==> src/rtl/pc_next_if.sv <==
// Request and status bundle between the pipeline control and the PC stage.
interface pc_next_if #(
    parameter int W = 32
);
    logic         stall_i;
    logic         exc_i;
    logic         jmp_i;
    logic [W-1:0] jmp_target_i;
    logic         br_i;
    logic [W-1:0] br_target_i;
    logic [W-1:0] pc_o;
    logic [W-1:0] pc_plus_o;
    logic         redirect_o;
    logic         pend_o;

    modport master (
        output stall_i, exc_i, jmp_i, jmp_target_i, br_i, br_target_i,
        input  pc_o, pc_plus_o, redirect_o, pend_o
    );

    modport slave (
        input  stall_i, exc_i, jmp_i, jmp_target_i, br_i, br_target_i,
        output pc_o, pc_plus_o, redirect_o, pend_o
    );
endinterface

==> src/rtl/pc_next_unit.sv <==
// Program-counter stage: picks the next PC from exception / jump / branch /
// sequential sources by fixed priority, holds on stall, and remembers a
// redirect that arrives during a stall so it is applied on release.
//
//   state | meaning
//   ------+---------------------------------------------------------------
//   RUN   | normal flow; no redirect waiting
//   PEND  | stalled with a latched redirect waiting for stall release
module pc_next_unit #(
    parameter int           W        = 32,
    parameter logic [W-1:0] RESET_PC = '0,
    parameter logic [W-1:0] EXC_VEC  = W'(32'h80),
    parameter int           INC      = 4,
    parameter int           ALIGN    = 2
) (
    input  logic          clk,
    input  logic          rst_n,
    pc_next_if.slave      bus
);
    // Clears the low ALIGN bits of every redirect target; all-ones when ALIGN=0.
    localparam logic [W-1:0] ALIGN_MASK = ~((W'(1) << ALIGN) - W'(1));

    // Kind codes double as priority: a larger code beats a smaller one.
    typedef enum logic [1:0] {
        K_NONE = 2'd0,
        K_BR   = 2'd1,
        K_JMP  = 2'd2,
        K_EXC  = 2'd3
    } kind_t;

    typedef enum logic {
        S_RUN  = 1'b0,
        S_PEND = 1'b1
    } state_t;

    state_t       r_state;
    logic [W-1:0] r_pc;
    logic         r_redirect;
    logic         r_pend;
    kind_t        r_pend_kind;
    logic [W-1:0] r_pend_addr;

    kind_t        w_req_kind;
    logic [W-1:0] w_req_addr;
    logic [W-1:0] w_pc_plus;

    assign w_pc_plus = r_pc + W'(INC);

    // Highest-priority request this cycle, with its aligned target.
    always_comb begin
        w_req_kind = K_NONE;
        w_req_addr = '0;
        if (bus.exc_i) begin
            w_req_kind = K_EXC;
            w_req_addr = EXC_VEC & ALIGN_MASK;
        end else if (bus.jmp_i) begin
            w_req_kind = K_JMP;
            w_req_addr = bus.jmp_target_i & ALIGN_MASK;
        end else if (bus.br_i) begin
            w_req_kind = K_BR;
            w_req_addr = bus.br_target_i & ALIGN_MASK;
        end
    end

    // PC register, redirect/pending flags and the stall-time redirect latch.
    always_ff @(posedge clk or negedge rst_n) begin
        if (!rst_n) begin
            r_state     <= S_RUN;
            r_pc        <= RESET_PC;
            r_redirect  <= 1'b0;
            r_pend      <= 1'b0;
            r_pend_kind <= K_NONE;
            r_pend_addr <= '0;
        end else begin
            case (r_state)
                S_RUN: begin
                    if (!bus.stall_i) begin
                        if (w_req_kind != K_NONE) begin
                            r_pc       <= w_req_addr;
                            r_redirect <= 1'b1;
                        end else begin
                            r_pc       <= w_pc_plus;
                            r_redirect <= 1'b0;
                        end
                    end else begin
                        r_redirect <= 1'b0;
                        if (w_req_kind != K_NONE) begin
                            r_pend_addr <= w_req_addr;
                            r_pend_kind <= w_req_kind;
                            r_pend      <= 1'b1;
                            r_state     <= S_PEND;
                        end
                    end
                end
                S_PEND: begin
                    if (bus.stall_i) begin
                        r_redirect <= 1'b0;
                        // Latched kind is never NONE here, so >= implies a real request.
                        if (w_req_kind >= r_pend_kind) begin
                            r_pend_addr <= w_req_addr;
                            r_pend_kind <= w_req_kind;
                        end
                    end else begin
                        // On release only a strictly stronger live request displaces the latch.
                        r_pc        <= (w_req_kind > r_pend_kind) ? w_req_addr : r_pend_addr;
                        r_redirect  <= 1'b1;
                        r_pend      <= 1'b0;
                        r_pend_kind <= K_NONE;
                        r_state     <= S_RUN;
                    end
                end
                default: r_state <= S_RUN;
            endcase
        end
    end

    assign bus.pc_o       = r_pc;
    assign bus.pc_plus_o  = w_pc_plus;
    assign bus.redirect_o = r_redirect;
    assign bus.pend_o     = r_pend;
endmodule

==> src/flat_wrapper.sv <==
// flat-port wrapper written by rule: the top's interface ports become plain ports
module pc_next_unit_flat 
#(
    parameter int           W        = 32,
    parameter logic [W-1:0] RESET_PC = '0,
    parameter logic [W-1:0] EXC_VEC  = W'(32'h80),
    parameter int           INC      = 4,
    parameter int           ALIGN    = 2
)
  (clk, rst_n, bus_stall_i, bus_exc_i, bus_jmp_i, bus_jmp_target_i, bus_br_i, bus_br_target_i, bus_pc_o, bus_pc_plus_o, bus_redirect_o, bus_pend_o);
  pc_next_if #(.W(W)) bus_i ();
  input  logic clk;
  input  logic rst_n;
  input wire logic [$bits(bus_i.stall_i)-1:0] bus_stall_i;
  input wire logic [$bits(bus_i.exc_i)-1:0] bus_exc_i;
  input wire logic [$bits(bus_i.jmp_i)-1:0] bus_jmp_i;
  input wire logic [$bits(bus_i.jmp_target_i)-1:0] bus_jmp_target_i;
  input wire logic [$bits(bus_i.br_i)-1:0] bus_br_i;
  input wire logic [$bits(bus_i.br_target_i)-1:0] bus_br_target_i;
  output wire logic [$bits(bus_i.pc_o)-1:0] bus_pc_o;
  output wire logic [$bits(bus_i.pc_plus_o)-1:0] bus_pc_plus_o;
  output wire logic [$bits(bus_i.redirect_o)-1:0] bus_redirect_o;
  output wire logic [$bits(bus_i.pend_o)-1:0] bus_pend_o;
  assign bus_i.stall_i = bus_stall_i;
  assign bus_i.exc_i = bus_exc_i;
  assign bus_i.jmp_i = bus_jmp_i;
  assign bus_i.jmp_target_i = bus_jmp_target_i;
  assign bus_i.br_i = bus_br_i;
  assign bus_i.br_target_i = bus_br_target_i;
  assign bus_pc_o = bus_i.pc_o;
  assign bus_pc_plus_o = bus_i.pc_plus_o;
  assign bus_redirect_o = bus_i.redirect_o;
  assign bus_pend_o = bus_i.pend_o;
  pc_next_unit #(.W(W), .RESET_PC(RESET_PC), .EXC_VEC(EXC_VEC), .INC(INC), .ALIGN(ALIGN)) u_core (.clk(clk), .rst_n(rst_n), .bus(bus_i));
endmodule
==> config.mk <==
export PLATFORM = asap7
export DESIGN_NAME = pc_next_unit_flat
export DESIGN_NICKNAME = d
export VERILOG_FILES = /design/src/rtl/pc_next_if.sv /design/src/rtl/pc_next_unit.sv /design/src/flat_wrapper.sv
export SDC_FILE = /design/constraint.sdc
export NUM_CORES = 1
export LEC_CHECK = 0
export BUFFER_PORTS_ARGS = -buffer_cell BUFx2_ASAP7_75t_R
export CAP_MARGIN = 40
export CORE_MARGIN = 2
export CORE_UTILIZATION = 45
export CORNER = TC
export DETAILED_ROUTE_END_ITERATION = 6
export GPL_TIMING_DRIVEN = 0
export PLACE_DENSITY = 0.72
export SLEW_MARGIN = 20
export SYNTH_ARGS = -nofsm -noshare
export SYNTH_HDL_FRONTEND = slang
export SYNTH_SLANG_ARGS = --single-unit
==> constraint.sdc <==
# times in ps, capacitances in fF
create_clock -name clk -period 374 [get_ports clk]
set_input_delay 18.7 -clock clk [delete_from_list [all_inputs] [get_ports clk]]
set_output_delay 18.7 -clock clk [all_outputs]
set_load 3 [all_outputs]
## Word-level counts from Yosys, hierarchy flattened

Index checks and enable logic that the tools add are counted.

| word-level totals | value |
|---|---|
| register bits | 69 |
| bits in latches | 0 |
| memory bits (writable) | 0 |
| ROM bits | 0 |
| input bits | 70 |
| output and inout bits | 66 |
| logic and storage cells | 54 |
| memories kept | 0 |

| cells by class | value |
|---|---|
| add/subtract/negate cells | 1 |
| multipliers | 0 |
| div/mod/pow operators | 0 |
| order comparisons | 2 |
| equal/unequal tests | 7 |
| shifts and indexed selects | 0 |
| muxes and demuxes | 32 |
| bitwise logic cells | 1 |
| reductions and logical operators | 5 |

Operator list:

| kind | number |
|---|---|
| two-way mux 32 bit | 11 |
| case mux 32 bit (2 select lines) | 2 |
| adder 32 x 3 -> 32 bit (second input constant) | 1 |
| two-way mux 2 bit | 6 |
| != test 2 bit (second input constant) | 5 |
| two-way mux 1 bit | 9 |
| case mux 1 bit (2 select lines) | 3 |
| AND reduction 3 bit | 2 |
| case mux 2 bit (2 select lines) | 1 |
| AND reduction 4 bit | 1 |
| != test 3 bit (second input constant) | 1 |
| >= comparator 2 bit | 1 |
| greater-than comparator 2 bit | 1 |
| != test 2 x 1 -> 1 bit (second input constant) | 1 |
| AND reduction 2 bit | 1 |
| nonzero test 2 bit | 1 |
| inverter 1 bit | 1 |

## Longest topological paths before layout

Gate-level depths: netlist (run 1).

| depth | value |
|---|---|
| word-level depth | 7 |
| depth in mapped cells | 8 |
| depth with buffers taken out | 5 |

## Worst setup path after synthesis (run 1)

OpenSTA, ideal clock, no wires.

| timing path | value |
|---|---|
| path type | register -> register |
| from | register u_core.r_pc[2] (netlist: u_core.bus.pc_o[2]) |
| to | register u_core.r_pc[30] (netlist: u_core.bus.pc_o[30]) |
| setup time | 18.9 ps |
| arrival time | 301.0 ps |
| required time | 355.1 ps |
| path slack | 54.2 ps |
| stages on the path, launching flop included | 7 |
| path buffers | 1 |
| period minus slack after synthesis | 319.8 ps |
| cell sequence | DFFASRHQNx1 > OR4x1 > BUFx6f > NOR3x1 > AND4x1 > OA31x2 > OA22x2 |

| on the way | value |
|---|---|
| word-level cells in the longest chain between the ends | 4 |

RTL lines:

| item | line | source |
|---|---|---|
| from (decl) | pc_next_unit.sv:37 | `logic [W-1:0] r_pc;` |
| from (signal assigned) | pc_next_unit.sv:79 | `r_pc <= w_req_addr;` |
| from (signal assigned) | pc_next_unit.sv:82 | `r_pc <= w_pc_plus;` |
| from (signal assigned) | pc_next_unit.sv:105 | `r_pc <= (w_req_kind > r_pend_kind) ? w_req_addr : r_pend_addr;` |
| adder 32 x 3 -> 32 bit | pc_next_unit.sv:47 | `assign w_pc_plus = r_pc + W'(INC);` |
| two-way mux 32 bit | pc_next_unit.sv:78 | `if (w_req_kind != K_NONE) begin` |
| two-way mux 32 bit | pc_next_unit.sv:77 | `if (!bus.stall_i) begin` |
| case mux 32 bit (2 select lines) | pc_next_unit.sv:75 | `case (r_state)` |

Every way passes these cells. The select of a mux whose other input is x is not followed.
A chain may end at the register's enable or synchronous reset.

## Final worst setup path (run 1)

| timing path | value |
|---|---|
| from | register u_core.r_pc[11] (netlist: u_core.bus.pc_o[11]) |
| to | output bus_pc_plus_o[21] |

| on the way | value |
|---|---|
| word-level cells in the longest chain between the ends | 1 |

RTL lines:

| item | line | source |
|---|---|---|
| adder 32 x 3 -> 32 bit | pc_next_unit.sv:47 |  |
| to (decl) | flat_wrapper.sv:21 | `output wire logic [$bits(bus_i.pc_plus_o)-1:0] bus_pc_plus_o;` |

Every way passes these cells.

==> impl_metrics.toml, run 1 <==
[status]
status = "finished, final reports clean"

[sta]
rsz0062_at_grt = "true"
slew_headroom = 0.598
period_share = 0.975
setup_viol = 0
final_max_slew_viol_count = 0
fin_crit_ps = 365
worst_pin_slew_ps = 129
max_freq_ghz = 2.74
timing.final.ws_setup_ps = 9.17
hold_viol_final = 0
finClkSkew_ps = 3.67
fin_tns_setup_ps = 0

[drt]
drt_iter0_drc = 122
viasPerCell = 7.12
final_antenna_net_count = 0
post_drt_wl_per_cell_um = 2.34
drc = 0
num_vias = 6256
dr.pass1.iters = 4
routed_wl_um = 2060

[logic_synthesis]
synth_area_um2 = 72.9
synth_top_area_frac = 0.338
synth_top_area_cell = "DFFASRHQNx1"
ys_types = 39
ys.warnings.count = 1
syn_avg_cell_area_um2 = 0.132
seq_area_frac_synth = 0.338
ys_top_cells_by_area = "DFFASRHQNx1 (34%), AO21x1 (5.4%), NOR2x1 (5.2%), AND2x2 (5.0%), AND3x1 (4.3%)"
syn_inst = 550
ys_seq_elements = 65

[floorplanning]
row_count = 46
die_h_um = 16.7
ios = 136
die-area_um2 = 280
fp.dieW_um = 16.7
core-area_um2 = 157
start_util = 0.464

[global_routing]
grt_pass1_vias = 5567
grtUsageTotal = 0.0868
grt_remaining_overflow = 0
grt_pass1_wl_um = 3100
grt_max_degree = 38

[min_path]
hold_depth = 5
hold_path.class = "input pin to register"

[setup_path]
crit_path_max_incr_delay_ps = 72
cp_common_cell = "OR5x1"
cp_cell_sequence = "OR5x1, OR5x1, OR3x1, XNOR2x1, BUFx2"
ff2ff_path_depth = 7
critPathKind = "register to primary output"
worstPathArrival_ps = 346
slowest_stage = "DFFASRHQNx1"
cp_max_fo = 4
r2r_slack_ps = 67
end_kind = "primary output"
start_kind = "register"
required_ps = 355

[placed_design]
io_buffers = 123
gp_congestion = 0.598
hpwl_um = 1650
place_area_um2 = 87.8
pre_cts_slack_ps = 22.2

[run]
drv_cap = 0

[final_layout]
layout-drive-gt1-share = 0.442
diodes = 0
nFillCells = 858
final_area_um2 = 92.4
finish.net_count = 852
final_core_util = 0.589
area_growth_pct = 26.8

[pwr]
power.density_mw_per_mm2 = 6590
p_leak_nw = 68.0
ir_drop_mv = 1.98

[clock_network]
ctsLongestPathBuffers = 2
cts_buffers = 9
cts.sinks = 65
clock_tree.root_cell = "BUFx4"
cts_tree = "built"
cts-htree-levels = 3
clock_latency_ps = 62
clkTransAtPathRegs_ps = 22
critical path: cells and delay by family (launching register included):
family | cells | cell delay (ps)
buffers and inverters | 1 | 28
XOR/XNOR | 1 | 30
AND/OR/NAND/NOR | 3 | 151
flip-flops | 1 | 72
routing by layer:
layer	global-route usage	routed length, µm	up-vias
M1	-	-	2305
M2	0.196	719	3335
M3	0.167	939	526
M4	0.0323	308	90
M5	0.0274	89	0
M6	0	0	0
M7	0	0	-
placed cells by master (no fill, tap or decap), drive strengths merged, types with 17 or more instances in the layout:
cell type,Yosys,layout
BUF,44,213
DFFASRHQN,65,65
TIEHI,1,65
INV,48,49
AO21,45,45
NOR2,43,43
AND2,42,42
AND3,36,36
OR3,34,34
OA21,30,30
NAND2,27,27
XNOR2,20,20
OAI21,17,17
registers in the layout (all words and copies together), names as in the netlist:
register,flops
u_core.bus.pend_o,1
u_core.r_state,1
u_core.bus.pc_o,30
u_core.r_pend_kind,2
u_core.r_pend_addr,30
u_core.bus.redirect_o,1
synth_stat cells:
| cell type | count |
|---|---|
| AOI21x1 | 7 |
| XNOR2x1 | 3 |
| AO22x2 | 2 |
| AO211x2 | 8 |
| OAI21x1 | 17 |
| OR3x2 | 1 |
| INVx1 | 48 |
| AO32x1 | 1 |
| OA31x2 | 2 |
| OR5x1 | 2 |
| AND5x1 | 1 |
| NOR3x1 | 4 |
| BUFx6f | 1 |
| TIEHIx1 | 1 |
| OAI22x1 | 1 |
| XNOR2x2 | 17 |
| AO221x1 | 15 |
| XOR2x2 | 1 |
| AND3x1 | 36 |
| AO22x1 | 13 |
| AND4x1 | 2 |
| DFFASRHQNx1 | 65 |
| AO31x2 | 8 |
| OA211x2 | 5 |
| OR4x1 | 7 |
| NOR2x1 | 43 |
| AO222x2 | 5 |
| OR3x1 | 33 |
| AO21x1 | 45 |
| BUFx3 | 5 |
| OA22x2 | 3 |
| OA21x2 | 30 |
| NAND3x1 | 2 |
| OR2x2 | 7 |
| TIELOx1 | 1 |
| BUFx2 | 38 |
| NAND2x1 | 27 |
| AOI211x1 | 1 |
| AND2x2 | 42 |
stage by stage:
step,hold slack [ps],power (mW),cells
CTS,8.29,0.604,864
global route,8.62,0.629,879
global placement,55.8,0.444,832
floorplan,-2.46,0.378,617
detailed placement,34.4,0.448,833
finish,9.17,0.609,879
final timing paths:
kind | startpoint | to
max in group asynchronous | rst_n | u_core.bus.pc_o[2]
min reg2reg | u_core.r_pend_addr[6] | u_core.r_pend_addr[6]
max | u_core.bus.pc_o[11] | bus_pc_plus_o[21]
max reg2reg | u_core.bus.pc_o[9] | u_core.bus.pc_o[26]
min in group asynchronous | rst_n | u_core.bus.pc_o[18]
min | bus_jmp_target_i[29] | u_core.r_pend_addr[29]
final cells by class:
type	instances	area, µm²	area share
plain buffers	44	3.35	0.0363
clock buffers	15	1.69	0.0183
clock inverters	1	0.0875	0.000947
inverters	48	2.10	0.0227
multi-input cells	391	42.8	0.464
flip-flops and latches	65	24.6	0.267
well taps	92	2.68	0.0290
tie cells	69	3.02	0.0327
repair buffers	154	12.0	0.129
cell families (layout without fill, tap and decap cells):
group,count (synthesis),in the layout,synth area share
xor gates and xnor gates,21,21,0.0468
AOI/OAI and AO/OA,163,163,0.281
other,2,69,0.00120
DFF,65,65,0.338
buffers and inverters,92,262,0.0748
and+or+nand+nor,207,207,0.258
where the power goes:
part	total (mW)	internal [mW]	switching, mW
combinational	0.252	0.116	0.136
sequential	0.203	0.180	0.0225
clock	0.154	0.0810	0.0727
what timing repair did:
action                     in CTS  in global routing
setup endpoints to repair      13                  5
pin swaps                       3                  7
hold buffers                    4                  0
gates resized for setup         3                  3
setup buffers                  11                 15
hold endpoints to repair       28                  0
(Power assumes the default switching activity.)
==> run 2, diff against run 1 <==
ABC_AREA = 1   (was not set)
PLACE_DENSITY = 0.71   (was 0.72)
clock period = 360 ps   (was 374 ps; I/O delays follow)
==> run 2 against run 1 <==
Synthesized area up 7.0%. Clock skew is 0.071 ps higher. Non-clock buffer count decreased by 15. Synthesized cell count up 13%. Worst hold slack worse by 6.5 ps. First-iteration DRC count decreased by 4.1%. Critical path type unchanged. Critical endpoint is now bus_pc_plus_o[27]. Largest power group unchanged.
==> impl_metrics.toml, run 2 <==
[status]
status = "finished, final reports clean"

[sta]
finClkSkew_ps = 3.74
rsz0062_at_grt = "false"
fin_crit_ps = 349
max_freq_ghz = 2.86
timing.final.ws_setup_ps = 10.7
fin_tns_setup_ps = 0
period_share = 0.970
slew_headroom = 0.547
hold_viol_final = 0
final_max_slew_viol_count = 0
setup_viol = 0
worst_pin_slew_ps = 145

[placed_design]
gp_congestion = 0.615
hpwl_um = 1740
pre_cts_slack_ps = 43.0
io_buffers = 125

[clock_network]
cts.sinks = 65
cts_tree = "built"
clock_tree.root_cell = "BUFx4"
cts-htree-levels = 3
clkTransAtPathRegs_ps = 21
ctsLongestPathBuffers = 2
clock_latency_ps = 63
cts_buffers = 9

[floorplanning]
row_count = 48
start_util = 0.460
die-area_um2 = 295
die_h_um = 17.2
fp.dieW_um = 17.2
ios = 136
core-area_um2 = 169

[setup_path]
worstPathArrival_ps = 331
end_kind = "primary output"
cp_max_fo = 5
required_ps = 342
start_kind = "register"
critPathKind = "register to primary output"

[logic_synthesis]
syn_inst = 624
synth_area_um2 = 78.0
ys_top_cells_by_area = "DFFASRHQNx1 (32%), NOR2x1 (11%), NAND2x1 (7.9%), AOI21x1 (7.5%), OAI21x1 (5.8%)"
netlist_top_cells_count = "NOR2x1 (94), INVx1 (72), NAND2x1 (70), DFFASRHQNx1 (65), AOI21x1 (50)"
ys_async_sr_fraction = 1.00
ys_types = 30
syn_avg_cell_area_um2 = 0.125
synthFlopType = "DFFASRHQNx1"
seq_area_frac_synth = 0.316
yosysMostFrequentCell = "NOR2x1"
ys_seq_elements = 65
ys.warnings.count = 1
synth_top_area_frac = 0.316
synth_top_area_cell = "DFFASRHQNx1"

[global_routing]
grt_max_degree = 36
grt_pass1_wl_um = 3350
grt_pass1_vias = 6058
grtUsageTotal = 0.0893
grt_remaining_overflow = 0

[drt]
dr.pass1.iters = 4
drc = 0
drt_iter0_drc = 117
routed_wl_um = 2210
final_antenna_net_count = 0
post_drt_wl_per_cell_um = 2.32
viasPerCell = 6.83
num_vias = 6480

[final_layout]
finish.net_count = 918
layout-drive-gt1-share = 0.362
area_growth_pct = 24.6
layout_commonest_cell = "BUFx2"
diodes = 0
layout_common_cells = "BUFx2 (163), NOR2x1 (93), INVx1 (72)"
nFillCells = 947

[pwr]
ir_drop_mv = 2.64
p_leak_nw = 67.0
power.density_mw_per_mm2 = 7740

[run]
drv_cap = 0

[min_path]
hold_path.class = "input pin to register"
==> run 2: cell types whose count changed after synthesis, moves of 22 or more <==
cell	change
NAND2x1	+43
OAI21x1	+22
OR3x1	-27
OA21x2	-25
AND3x1	-35
AOI21x1	+43
AO21x1	-22
INVx1	+24
NOR2x1	+51
AO21x2	+28
==> run 2: critical path, cell delays in order, from the launching register on <==
cell,delay [ps]
DFFASRHQNx1,85
NOR2x1,38
NAND2x1,23
NOR2x1,20
NAND2x1,27
OA21x2,31
OR2x2,19
BUFx2,22
==> run 2: cells by family after synthesis <==
group | share of synthesized area
xor gates and xnor gates | 0.0370
other | 0.00112
DFF | 0.316
and+or+nand+nor | 0.290
buffers and inverters | 0.0840
AOI/OAI and AO/OA | 0.272
==> run 2: worst paths after layout <==
path | startpoint | end | slack [ps] | cells past startpoint
hold reg to reg | u_core.r_pend_kind[0] | u_core.r_pend_kind[0] | 70 | 2
min in group asynchronous | rst_n | u_core.r_pend_addr[12] | 10 | 5
setup / recovery | u_core.bus.pc_o[21] | bus_pc_plus_o[27] | 11 | 7
setup reg to reg | u_core.r_state | u_core.bus.pc_o[21] | 50 | 5
max in group asynchronous | rst_n | u_core.r_pend_addr[26] | 280 | 5
hold / removal | bus_br_target_i[2] | u_core.r_pend_addr[2] | 3 | 4
==> run 2: timing repair <==
action / 4_1_cts / 5_1_grt
hold endpoints to repair: 32 / 1
setup buffers: 3 / 10
endpoints found under the setup margin: 12 / 6
pin swaps: 0 / 1
gates resized for setup: 3 / 2
hold buffers: 5 / 2
==> run 2: metrics by stage <==
| stage | total power [mW] | hold WS (ps) | utilization | area (µm²) | instances |
|---|---|---|---|---|---|
| final | 0.752 | 2.62 | 0.574 | 97.2 | 949 |
| after global routing | 0.779 | 0.910 | 0.574 | 97.2 | 949 |
| after CTS | 0.745 | 0.111 | 0.567 | 96.0 | 937 |
| after detailed placement | 0.563 | 36.1 | 0.550 | 93.1 | 913 |
| after global placement | 0.559 | 65.2 | 0.548 | 92.8 | 912 |
| after floorplan | 0.473 | -3.16 | - | 80.9 | 691 |
==> run 2: where the power goes <==
group / internal [mW] / total (mW) / switching (mW)
clock network: 0.103 / 0.180 / 0.0769
logic: 0.140 / 0.342 / 0.203
registers: 0.197 / 0.230 / 0.0326
total: 0.440 / 0.752 / 0.312
==> run 2: layout make-up <==
cell class                 count  area [µm²]  share of cell area
tie                           69        3.02              0.0311
buffer                        37        3.03              0.0312
timing repair buffer         146        11.1               0.114
clock buffer                  16        2.03              0.0209
tap                           96        2.80              0.0288
sequential                    65        24.6               0.254
inverter                      78        3.51              0.0362
multi-input combinational    442        47.0               0.484
==> run 2: metal layers <==
| layer | GRT usage | wire (µm) | up-vias |
|---|---|---|---|
| M1 | - | - | 2391 |
| M2 | 0.190 | 769 | 3519 |
| M3 | 0.180 | 1070 | 457 |
| M4 | 0.0275 | 234 | 111 |
| M5 | 0.0368 | 130 | 2 |
| M6 | 0 | 0 | 0 |
| M7 | 0 | 0 | - |
